**config.mk**
```make
export PLATFORM = ihp-sg13g2
export DESIGN_NAME = ctrl_delay_pipe_flat
export DESIGN_NICKNAME = d
export VERILOG_FILES = /design/src/rtl/ctrl_delay_pipe_if.sv /design/src/rtl/ctrl_delay_pipe.sv /design/src/flat_wrapper.sv
export SDC_FILE = /design/constraint.sdc
export NUM_CORES = 1
export LEC_CHECK = 0
export ABC_AREA = 1
export ABC_CLOCK_PERIOD_IN_PS = 1200
export BUFFER_PORTS_ARGS = -buffer_cell sg13g2_buf_2
export CAP_MARGIN = 5
export CORE_MARGIN = 20
export CORE_UTILIZATION = 33
export DETAILED_ROUTE_END_ITERATION = 6
export PLACE_DENSITY_LB_ADDON = 0.15
export SYNTH_ARGS = -nofsm -noshare
export SYNTH_HDL_FRONTEND = slang
export SYNTH_SLANG_ARGS = --single-unit
```
**constraint.sdc**
```tcl
create_clock -name Clock -period 1.2 [get_ports Clock]
set_input_delay 0 -clock Clock [delete_from_list [all_inputs] [get_ports Clock]]
set_output_delay 0 -clock Clock [all_outputs]
set_load 0.005 [all_outputs]
```
**src/rtl/ctrl_delay_pipe_if.sv**
```systemverilog
// ctrl_delay_pipe_if: bundles the control-word pipeline's input and tap signals.
//   master : decode side. It drives in_ctrl, in_valid, stall and flush, and it
//            observes in_ready and every stage tap.
//   slave  : the pipeline itself (ctrl_delay_pipe).
// Signals:
//   in_ctrl     [WIDTH]        control word from decode
//   in_valid                   in_ctrl is a real instruction
//   stall                      freeze the front stages
//   flush                      kill the front stages
//   in_ready                   in_ctrl is captured when in_valid && in_ready
//   stage_ctrl  [DEPTH*WIDTH]  stage i word at [i*WIDTH +: WIDTH]
//   stage_valid [DEPTH]        per-stage valid bit
//   out_ctrl / out_valid       last stage word and its valid bit
//   occupancy   [clog2(DEPTH+1)] number of valid stages
interface ctrl_delay_pipe_if #(
  parameter int unsigned WIDTH = 16,
  parameter int unsigned DEPTH = 4
);
  localparam int unsigned OccW = $clog2(DEPTH + 1);

  logic [WIDTH-1:0]       in_ctrl;
  logic                   in_valid;
  logic                   stall;
  logic                   flush;
  logic                   in_ready;
  logic [DEPTH*WIDTH-1:0] stage_ctrl;
  logic [DEPTH-1:0]       stage_valid;
  logic [WIDTH-1:0]       out_ctrl;
  logic                   out_valid;
  logic [OccW-1:0]        occupancy;

  modport master (
    output in_ctrl, in_valid, stall, flush,
    input  in_ready, stage_ctrl, stage_valid, out_ctrl, out_valid, occupancy
  );

  modport slave (
    input  in_ctrl, in_valid, stall, flush,
    output in_ready, stage_ctrl, stage_valid, out_ctrl, out_valid, occupancy
  );
endinterface

```
**src/rtl/ctrl_delay_pipe.sv**
```systemverilog
// ctrl_delay_pipe: a delay pipeline for decoded control words. It runs alongside the FP
// ALU datapath and taps every stage, so each datapath stage can pick up its controls.
// It supports per-stage valid bits, a partial stall with bubble insertion, a flush of the
// front stages and an occupancy count.
// Ports:
//   Clock  : clock. All state updates on the rising edge.
//   Reset  : synchronous, active-high. It clears every stage and wins over stall and flush.
//   pipe   : ctrl_delay_pipe_if.slave. Carries the input word and handshake, stall and
//            flush, and the registered stage taps plus occupancy.
// Stages 0..HOLD_STAGES-1 form the "front". A stall freezes the front. A flush kills the
// front. Stages at or past HOLD_STAGES always advance, so older instructions still
// complete.
module ctrl_delay_pipe #(
  parameter int unsigned WIDTH       = 16,
  parameter int unsigned DEPTH       = 4,
  parameter int unsigned HOLD_STAGES = 2
) (
  input logic              Clock,
  input logic              Reset,
  ctrl_delay_pipe_if.slave pipe
);

  localparam int unsigned OccW = $clog2(DEPTH + 1);

  typedef logic [DEPTH-1:0][WIDTH-1:0] stageWords_t;

  stageWords_t      ctrlQ, ctrlD;
  stageWords_t      feedCtrl;
  logic [DEPTH-1:0] validQ, validD;
  logic [DEPTH-1:0] feedValid;
  logic [OccW-1:0]  occQ, occD;
  logic [WIDTH-1:0] inWord;

  // The input word is masked so that a non-valid slot never carries enables.
  assign inWord    = pipe.in_valid ? pipe.in_ctrl : '0;

  // This is the value each stage takes when it advances normally.
  assign feedCtrl  = {ctrlQ[DEPTH-2:0], inWord};
  assign feedValid = {validQ[DEPTH-2:0], pipe.in_valid};

  always_comb begin
    ctrlD  = feedCtrl;
    validD = feedValid;
    for (int unsigned i = 0; i < DEPTH; i++) begin
      if (i < HOLD_STAGES) begin
        if (pipe.flush) begin
          ctrlD[i]  = '0;
          validD[i] = 1'b0;
        end else if (pipe.stall) begin
          ctrlD[i]  = ctrlQ[i];
          validD[i] = validQ[i];
        end
      end else if (i == HOLD_STAGES && pipe.stall) begin
        // The first stage past the frozen front has no feeder this cycle, so it
        // takes a bubble.
        ctrlD[i]  = '0;
        validD[i] = 1'b0;
      end
    end
  end

  // Occupancy is computed from the next-state valids, so it changes on the same edge.
  always_comb begin
    occD = '0;
    for (int unsigned i = 0; i < DEPTH; i++) begin
      occD = occD + OccW'(validD[i]);
    end
  end

  always_ff @(posedge Clock) begin
    if (Reset) begin
      ctrlQ  <= '0;
      validQ <= '0;
      occQ   <= '0;
    end else begin
      ctrlQ  <= ctrlD;
      validQ <= validD;
      occQ   <= occD;
    end
  end

  assign pipe.in_ready    = !pipe.stall && !pipe.flush;
  assign pipe.stage_ctrl  = ctrlQ;
  assign pipe.stage_valid = validQ;
  assign pipe.out_ctrl    = ctrlQ[DEPTH-1];
  assign pipe.out_valid   = validQ[DEPTH-1];
  assign pipe.occupancy   = occQ;

endmodule
```
**src/flat_wrapper.sv**
```systemverilog
// flat-port wrapper written by rule: the top's interface ports become plain ports
module ctrl_delay_pipe_flat 
#(
  parameter int unsigned WIDTH       = 16,
  parameter int unsigned DEPTH       = 4,
  parameter int unsigned HOLD_STAGES = 2
)
  (Clock, Reset, pipe_in_ctrl, pipe_in_valid, pipe_stall, pipe_flush, pipe_in_ready, pipe_stage_ctrl, pipe_stage_valid, pipe_out_ctrl, pipe_out_valid, pipe_occupancy);
  ctrl_delay_pipe_if #(.WIDTH(WIDTH), .DEPTH(DEPTH)) pipe_i ();
  input logic Clock;
  input logic Reset;
  input wire logic [$bits(pipe_i.in_ctrl)-1:0] pipe_in_ctrl;
  input wire logic [$bits(pipe_i.in_valid)-1:0] pipe_in_valid;
  input wire logic [$bits(pipe_i.stall)-1:0] pipe_stall;
  input wire logic [$bits(pipe_i.flush)-1:0] pipe_flush;
  output wire logic [$bits(pipe_i.in_ready)-1:0] pipe_in_ready;
  output wire logic [$bits(pipe_i.stage_ctrl)-1:0] pipe_stage_ctrl;
  output wire logic [$bits(pipe_i.stage_valid)-1:0] pipe_stage_valid;
  output wire logic [$bits(pipe_i.out_ctrl)-1:0] pipe_out_ctrl;
  output wire logic [$bits(pipe_i.out_valid)-1:0] pipe_out_valid;
  output wire logic [$bits(pipe_i.occupancy)-1:0] pipe_occupancy;
  assign pipe_i.in_ctrl = pipe_in_ctrl;
  assign pipe_i.in_valid = pipe_in_valid;
  assign pipe_i.stall = pipe_stall;
  assign pipe_i.flush = pipe_flush;
  assign pipe_in_ready = pipe_i.in_ready;
  assign pipe_stage_ctrl = pipe_i.stage_ctrl;
  assign pipe_stage_valid = pipe_i.stage_valid;
  assign pipe_out_ctrl = pipe_i.out_ctrl;
  assign pipe_out_valid = pipe_i.out_valid;
  assign pipe_occupancy = pipe_i.occupancy;
  ctrl_delay_pipe #(.WIDTH(WIDTH), .DEPTH(DEPTH), .HOLD_STAGES(HOLD_STAGES)) u_core (.Clock(Clock), .Reset(Reset), .pipe(pipe_i));
endmodule
```
==> flow_summary.json, run 1 <==
{
  "yosysUniqueCellTypes": 19,
  "grt_max_degree": 17,
  "wire_per_inst_um": 21.40,
  "fp.dieW_um": 163.0,
  "drive_gt1_share_pct": 29.46,
  "cts_root_buf": "buf_4",
  "critical_path.max_fanout": 7,
  "yosys.area.top_type": "dfrbpq_1",
  "relSlewSlack_pct": 92.36,
  "tns_ns": 0,
  "hold_viol_final": 0,
  "fill_cells": 881,
  "fin_cells": 465,
  "viasPerCell": 4.492,
  "status": "finished, violations left",
  "worst_ep_arrival_time_ns": 1.04,
  "drt.antenna.violating_nets": 0,
  "max_freq_mhz": 963.4,
  "ios": 110,
  "die_y_um": 163.0,
  "required_ns": 1.20,
  "wl_metal2_um": 5643,
  "clockBufferDepth": 2,
  "cts.sinks": 71,
  "power.total_uw": 5158,
  "core_area_sq_um": 14340,
  "grt_pass1_vias": 2238,
  "hp-class": "input pin to register",
  "slew_violations": 0,
  "portBuffers": 109,
  "yosysSeqAreaShare_pct": 69.67,
  "drt_iter0_markers": 86,
  "hold_ws_ns": 0.02504,
  "tap-cell-count": 0,
  "leakage_uw": 0.4828,
  "period_share_pct": 86.49,
  "grt_usage_pct": 5.272,
  "cts.reportedPaths.clkPinSlew_ns": 0.03,
  "via_count": 2089,
  "power_density_nw_per_um2": 721.3,
  "mappedNetlistArea_sq_um": 4993,
  "rr_worst_depth": 5,
  "syn_area_per_cell_sq_um": 19.81,
  "violations": "max-fanout violations",
  "critPathKind": "input pin to output port",
  "synth-seq-cells": 71,
  "synthTopCellsByCount": "71 x dfrbpq_1, 28 x nor2_1, 28 x nor2b_1, 26 x buf_1, 23 x inv_1",
  "period_needed_ns": 1.038,
  "cts_setup_buffers": 0,
  "yosys.area.top_type_share_pct": 69.67,
  "wl_metal3_um": 4241,
  "setup.worst_path.start_class": "input pin",
  "setup_viol": 0,
  "layout_setup_ws_ns": 0.1621,
  "cts_tree": "done",
  "synth_most_common_cell": "dfrbpq_1",
  "first_pass_iters": 4,
  "drv_cap": 0,
  "nNetsFinal": 479,
  "synth_ff_type": "dfrbpq_1",
  "grt_pass1_wl_um": 14980,
  "syn_inst": 252,
  "cts_resized": 0,
  "drc": 0,
  "clock-skew-final_ns": 0.009668,
  "wl_metal4_um": 68,
  "synth_area_leaders": "dfrbpq_1 70%, nor2b_1 5.1%, nor2_1 4.1%",
  "post-place-ws_ns": 0.3250,
  "yosysWarnings": 1,
  "antenna_cells": 0,
  "start_util_pct": 34.81,
  "post-place-cells": 419,
  "synthToLayoutAreaGrowth_pct": 43.20,
  "rows": 31,
  "clk_latency_ns": 0.34,
  "htreeDepth": 4,
  "rsz0062_at_grt": "false",
  "irDropWorstVdd_mv": 8.248,
  "grt-ovfl-total": 0,
  "antenna_found_initial": 0,
  "die-area_sq_um": 26570,
  "tightest_slew_ns": 0.1916,
  "top_layer_used": "Metal4",
  "dp_hpwl_um": 7952,
  "totalWireLength_um": 9953,
  "gp_congestion": 0.5167,
  "cts_buffers": 17,
  "drv_fanout": 1,
  "hold_path_depth": 7,
  "endpoint_kind": "output port"
}
stage by stage:
step | util, % | instance area (sq um)
global route | 49.85 | 7151
detailed placement | 44.50 | 6383
global placement | 44.50 | 6383
floorplan | - | 5501
CTS | 49.85 | 7151
finish | 49.85 | 7151
state kept, by name (all words and copies together), names as in the netlist:
register / cells
u_core.pipe.stage_valid: 4
u_core.pipe.out_ctrl: 16
u_core.pipe.stage_ctrl: 48
u_core.pipe.occupancy: 3
final timing paths:
| path | startpoint | end | slack (ns) |
|---|---|---|---|
| setup / recovery | pipe_stall | pipe_in_ready | 0.16 |
| hold / removal | pipe_in_valid | u_core.pipe.occupancy[2] | 0.03 |
| setup reg to reg | u_core.pipe.stage_valid[0] | u_core.pipe.stage_valid[0] | 0.25 |
| hold reg to reg | u_core.pipe.stage_ctrl[36] | u_core.pipe.out_ctrl[4] | 0.27 |
routing by layer:
layer	global-route usage, %	up-vias
Metal5	0	-
Metal4	0	0
Metal3	8.241	10
Metal1	-	1199
Metal2	13.46	880
critical path, cell delays in order:
cell and delay, ns:
dlygate4sd3_1 0.36, buf_2 0.13, buf_1 0.20, buf_1 0.19
nor2_1 0.07, buf_2 0.09
cell families (layout without fill, tap and decap cells):
kind of cell	count (synthesis)	count (layout)	synth area share [%]
AND/OR/NAND/NOR	76	76	12.97
AO/OA/AOI/OAI	50	50	9.655
flip-flops	71	71	69.67
other	1	71	0.1454
buffers and inverters	54	197	7.559
report_power, final:
| group | switching (uW) | total [uW] | internal, uW |
|---|---|---|---|
| Clock | 633 | 1660 | 1030 |
| Sequential | 15.2 | 3270 | 3250 |
| Combinational | 123 | 232 | 109 |
| Total | 771 | 5160 | 4390 |
what timing repair did:
action	4_1_cts	5_1_grt
hold buffers	20	0
endpoints found under the hold margin	31	0
setup endpoints to repair	0	0
cells in the final DEF (no fill, tap or decap):
cell type and n:
buf_8 16, nand2_1 6, nor2_2 2, nand2_2 6, nand4_1 1, dlygate4sd3_1 20
inv_1 32, a22oi_1 16, dfrbpq_1 71, buf_4 1, o21ai_1 16, and2_1 1
buf_1 17, inv_4 2, nor2b_2 1, tiehi 71, nor2b_1 28, buf_2 109
a21oi_1 18, nand3_1 3, nor2_1 28
layout make-up:
class,count,area [sq um],area share (%)
sequential,71,3478,48.64
timing repair buffer,146,1439,20.12
multi-input combinational,126,1130,15.81
tie,71,515.3,7.206
clock buffer,17,391.9,5.481
inverter,25,147.0,2.055
clock inverter,9,48.99,0.6851
Power figures use the tool's default switching activity.
==> run 2, diff against run 1 <==
--- a/config.mk
+++ b/config.mk
@@ -10,7 +10,7 @@
 export BUFFER_PORTS_ARGS = -buffer_cell sg13g2_buf_2
 export CAP_MARGIN = 5
 export CORE_MARGIN = 20
-export CORE_UTILIZATION = 33
+export CORE_UTILIZATION = 53
 export DETAILED_ROUTE_END_ITERATION = 6
 export PLACE_DENSITY_LB_ADDON = 0.15
 export SYNTH_ARGS = -nofsm -noshare
==> flow_summary.json, run 2 (synthesis gave the netlist of run 1 again) <==
{
  "tightest_slew_ns": 0.1876,
  "hold_ws_ns": 0.02592,
  "seqPwrFrac_pct": 63.4,
  "path_delay_family": "buffers and inverters",
  "leakage_uw": 0.1487,
  "setup_viol": 0,
  "grt_usage_pct": 7.475,
  "drv_cap": 0,
  "drt.antenna.violating_nets": 0,
  "die-area_sq_um": 18790,
  "grt_pass1_wl_um": 15250,
  "rr_worst_depth": 5,
  "cts.sinks": 71,
  "violations": "max-fanout violations",
  "final_common_cell": "buf_2",
  "p_int_uw": 4387,
  "layout_common_cells": "110 x buf_2, 71 x dfrbpq_1, 71 x tiehi, 32 x inv_1",
  "drt_iter0_markers": 129,
  "wl_metal4_um": 111,
  "critPathKind": "input pin to output port",
  "viasPerCell": 4.589,
  "status": "finished, violations left",
  "slowest_delay_ns": 0.36,
  "gp_congestion": 0.5583,
  "crit_cells": 7,
  "period_needed_ns": 1.125,
  "hold_viol_final": 0,
  "die_y_um": 137.1,
  "placed_cell_area_sq_um": 6390,
  "via_count": 2143,
  "rows": 24,
  "pwr-share-comb_pct": 4.6,
  "r2r_start": "u_core.pipe.stage_valid[0]",
  "relSlewSlack_pct": 92.52,
  "totalWireLength_um": 10080,
  "worst-path-buf-inv": 6,
  "clk_latency_ns": 0.33,
  "wl_metal2_um": 5954,
  "power_density_nw_per_um2": 718.1,
  "drc": 0,
  "largest_register_ffs": 48,
  "nNetsFinal": 481,
  "grt-ovfl-total": 0,
  "cp_common_cell": "buf_2",
  "required_ns": 1.20,
  "cts_root_buf": "buf_4",
  "portBuffers": 109,
  "cts_buffers": 17,
  "tns_ns": 0,
  "rsz0062_at_grt": "false",
  "critPathSlowestCell": "dlygate4sd3_1",
  "first_pass_iters": 4,
  "drv_fanout": 1,
  "wl_metal3_um": 4010,
  "p_clk_share_pct": 32.0,
  "grt_max_degree": 17,
  "wire_per_inst_um": 21.58,
  "cts_tree": "done",
  "power.total_uw": 5153,
  "grt_pass1_vias": 2205,
  "switching_share_pct": 14.86,
  "post-place-ws_ns": 0.2609,
  "period_share_pct": 93.77,
  "cts_setup_buffers": 0,
  "clock-skew-final_ns": 0.004247,
  "drive_gt1_share_pct": 29.55,
  "holdPathEnd": "u_core.pipe.stage_ctrl[3]",
  "min_from": "pipe_in_valid",
  "htreeDepth": 4,
  "antenna_cells": 0,
  "fin_area_sq_um": 7176,
  "worst_ep_arrival_time_ns": 1.13,
  "switchingPower_uw": 765.6,
  "critical_path.max_fanout": 8,
  "setup.worst_path.start_class": "input pin",
  "path_cells": "dlygate4sd3_1 > buf_2 > buf_1 > buf_2 > buf_1 > nor2_1 > buf_2",
  "core_area_sq_um": 8753,
  "synthToLayoutAreaGrowth_pct": 43.71,
  "cts.reportedPaths.clkPinSlew_ns": 0.03,
  "endpoint_kind": "output port",
  "irDropWorstVdd_mv": 6.495,
  "start_util_pct": 57.05,
  "antenna_found_initial": 0,
  "max_freq_mhz": 888.7,
  "r2r_slack_ns": 0.21,
  "hp-class": "input pin to register",
  "tap-cell-count": 0,
  "r2r_end": "u_core.pipe.stage_valid[0]",
  "dp_hpwl_um": 7652,
  "layout_setup_ws_ns": 0.07474,
  "ios": 110,
  "slew_violations": 0,
  "hold_path_depth": 5,
  "fp.dieW_um": 137.1,
  "clockBufferDepth": 2
}
run 2: timing repair:
item,4_1_cts,5_1_grt
endpoints found under the hold margin,29,0
gates resized for setup,0,1
endpoints found under the setup margin,0,1
hold buffers,21,0
run 2: area by class of cell:
| cell class | instances | area, sq um |
|---|---|---|
| multi-input combinational | 126 | 1130 |
| tie | 71 | 515.3 |
| sequential | 71 | 3478 |
| clock buffer | 17 | 391.9 |
| inverter | 25 | 147.0 |
| timing repair buffer | 148 | 1464 |
| fill | 348 | 1577 |
| clock inverter | 9 | 48.99 |
run 2: how the worst max path moves through the flow:
stage | start | to
2_1_floorplan | u_core.pipe.stage_valid[0] | u_core.pipe.occupancy[0]
3_3_place_gp | u_core.pipe.stage_valid[0] | u_core.pipe.occupancy[0]
3_5_place_dp | u_core.pipe.stage_valid[0] | u_core.pipe.occupancy[0]
4_1_cts | pipe_stall | pipe_in_ready
5_1_grt | pipe_stall | pipe_in_ready
6_report | pipe_stall | pipe_in_ready
run 2: stage by stage:
stage / utilization, % / std cells
detailed placement: 73.01 / 420
floorplan: - / 322
CTS: 81.97 / 467
finish: 81.99 / 467
global route: 81.99 / 467
global placement: 73.01 / 420
run 2: worst register-to-register path: stages, from the launching register on:
cell           delay, ns
dfrbpq_1            0.21
nand2_2             0.07
nand2_2             0.05
nand2_2             0.06
dlygate4sd3_1       0.40
nor2_1              0.07
run 2: layer usage:
layer	global-route usage (%)	vias up	part of all wire (%)
Metal5	0	-	0
Metal4	0	0	1.1
Metal3	10.68	27	40
Metal2	20.46	915	59
Metal1	-	1201	-
run 2: power by group through the flow:
stage / Combinational (uW) / Clock [uW] / Sequential (uW)
floorplan: 107 / 0 / 3300
global placement: 185 / 0 / 3300
detailed placement: 190 / 0 / 3300
CTS: 232 / 1680 / 3270
global route: 264 / 1770 / 3270
finish: 238 / 1650 / 3270
==> run 3, diff against run 2 <==
--- a/config.mk
+++ b/config.mk
@@ -10,8 +10,9 @@
 export BUFFER_PORTS_ARGS = -buffer_cell sg13g2_buf_2
 export CAP_MARGIN = 5
 export CORE_MARGIN = 20
-export CORE_UTILIZATION = 53
+export CORE_UTILIZATION = 43
 export DETAILED_ROUTE_END_ITERATION = 6
+export HOLD_SLACK_MARGIN = 0.03
 export PLACE_DENSITY_LB_ADDON = 0.15
 export SYNTH_ARGS = -nofsm -noshare
 export SYNTH_HDL_FRONTEND = slang
==> flow_summary.json, run 3 (synthesis gave the netlist of run 1 again) <==
{
  "hold_ws_ns": 0.06892,
  "drv_fanout": 1,
  "worst_ep_arrival_time_ns": 1.35,
  "fin_area_sq_um": 7239,
  "critPathKind": "register to register",
  "tightest_slew_ns": 0.1899,
  "slew_violations": 0,
  "holdPathEnd": "u_core.pipe.stage_ctrl[13]",
  "grt_usage_pct": 6.316,
  "final_util_pct": 65.97,
  "violations": "max-fanout violations",
  "ios": 110,
  "drive_gt1_share_pct": 29.30,
  "portBuffers": 109,
  "wl_metal3_um": 4161,
  "wl_metal4_um": 46,
  "cts_buffers": 17,
  "start_util_pct": 45.50,
  "die_y_um": 147.8,
  "tap-cell-count": 0,
  "critical_path.max_fanout": 3,
  "gp_congestion": 0.5408,
  "clock-skew-final_ns": 0.002336,
  "fin_cells": 471,
  "placed_cell_area_sq_um": 6392,
  "rr_worst_depth": 8,
  "hp-class": "input pin to register",
  "rows": 27,
  "min_from": "pipe_stall",
  "status": "finished, violations left",
  "cts_root_buf": "buf_4",
  "synthToLayoutAreaGrowth_pct": 44.99,
  "r2r_start": "u_core.pipe.stage_valid[0]",
  "period_needed_ns": 1.136,
  "final_common_cell": "buf_2",
  "wire_per_inst_um": 20.80,
  "nNetsFinal": 485,
  "hold_viol_final": 0,
  "rsz0062_at_grt": "false",
  "post-place-cells": 420,
  "htreeDepth": 4,
  "viasPerCell": 4.463,
  "antenna_found_initial": 0,
  "die-area_sq_um": 21830,
  "drc": 0,
  "grt_max_degree": 17,
  "grt_pass1_vias": 2243,
  "max_freq_mhz": 880.1,
  "cts.reportedPaths.clkPinSlew_ns": 0.03,
  "dp_hpwl_um": 7665,
  "r2r_slack_ns": 0.06,
  "setup_viol": 0,
  "tns_ns": 0,
  "first_pass_iters": 4,
  "totalWireLength_um": 9799,
  "drv_cap": 0,
  "layout_common_cells": "110 x buf_2, 71 x dfrbpq_1, 71 x tiehi, 32 x inv_1",
  "drt_iter0_markers": 88,
  "period_share_pct": 94.68,
  "clockBufferDepth": 2,
  "grt-ovfl-total": 0,
  "fp.dieW_um": 147.8,
  "via_count": 2102,
  "largest_register_ffs": 48,
  "hold_path_depth": 4,
  "power_density_nw_per_um2": 712.4,
  "cts_setup_buffers": 0,
  "grt_pass1_wl_um": 14790,
  "setup.worst_path.start_class": "register",
  "wl_metal2_um": 5591,
  "clk_latency_ns": 0.33,
  "drt.antenna.violating_nets": 0,
  "required_ns": 1.41,
  "cts.sinks": 71,
  "irDropWorstVdd_mv": 7.323,
  "leakage_uw": 0.2751,
  "core_area_sq_um": 10970,
  "cts_tree": "done",
  "antenna_cells": 0,
  "endpoint_kind": "register",
  "r2r_end": "u_core.pipe.occupancy[1]",
  "relSlewSlack_pct": 92.43
}
-- run 3: worst max-delay path by stage --
stage / from / to / cells after the start
after floorplan: u_core.pipe.stage_valid[0] / u_core.pipe.occupancy[0] / 8
after global placement: u_core.pipe.stage_valid[0] / u_core.pipe.occupancy[0] / 8
after detailed placement: u_core.pipe.stage_valid[0] / u_core.pipe.occupancy[0] / 8
after CTS: pipe_stall / u_core.pipe.occupancy[1] / 11
after global routing: u_core.pipe.stage_valid[0] / u_core.pipe.occupancy[1] / 8
final: u_core.pipe.stage_valid[0] / u_core.pipe.occupancy[1] / 8
-- run 3: critical path: stages, from the launching register on --
cell           delay, ns
dfrbpq_1            0.20
nand2_2             0.06
nand2_2             0.04
nand2_2             0.05
dlygate4sd3_1       0.39
inv_1               0.04
nand4_1             0.13
nand2_1             0.06
a21oi_1             0.04
-- run 3: routing by layer --
layer   global-route usage [%]  vias to the layer above  part of all wire, %
Metal3                   9.570                       16                   42
Metal2                   16.52                      878                   57
Metal5                       0                        -                    0
Metal1                       -                     1208                    -
Metal4                 0.04275                        0                 0.47
-- run 3: repair_timing --
action | in CTS | in global routing
hold endpoints to repair | 32 | 0
gates resized for setup | 0 | 1
setup endpoints to repair | 0 | 2
hold buffers | 25 | 0
-- run 3: metrics by stage --
stage	setup WS (ns)	total power, uW
after floorplan	0.3904	3404
after global routing	0.02252	5320
after detailed placement	0.2878	3491
final	0.06380	5157
after global placement	0.3628	3486
after CTS	0.006844	5194
-- run 3: where the power goes --
| group | switching, uW | internal, uW |
|---|---|---|
| logic | 123 | 118 |
| clock network | 623 | 1030 |
| registers | 15.5 | 3250 |
-- run 3: final cells by class --
cell class	instances	area [sq um]
flip-flops and latches	71	3478
clock inverters	9	48.99
clock buffers	17	391.9
fillers	566	3734
repair buffers	152	1528
multi-input cells	126	1130
tie cells	71	515.3
inverters	25	147.0
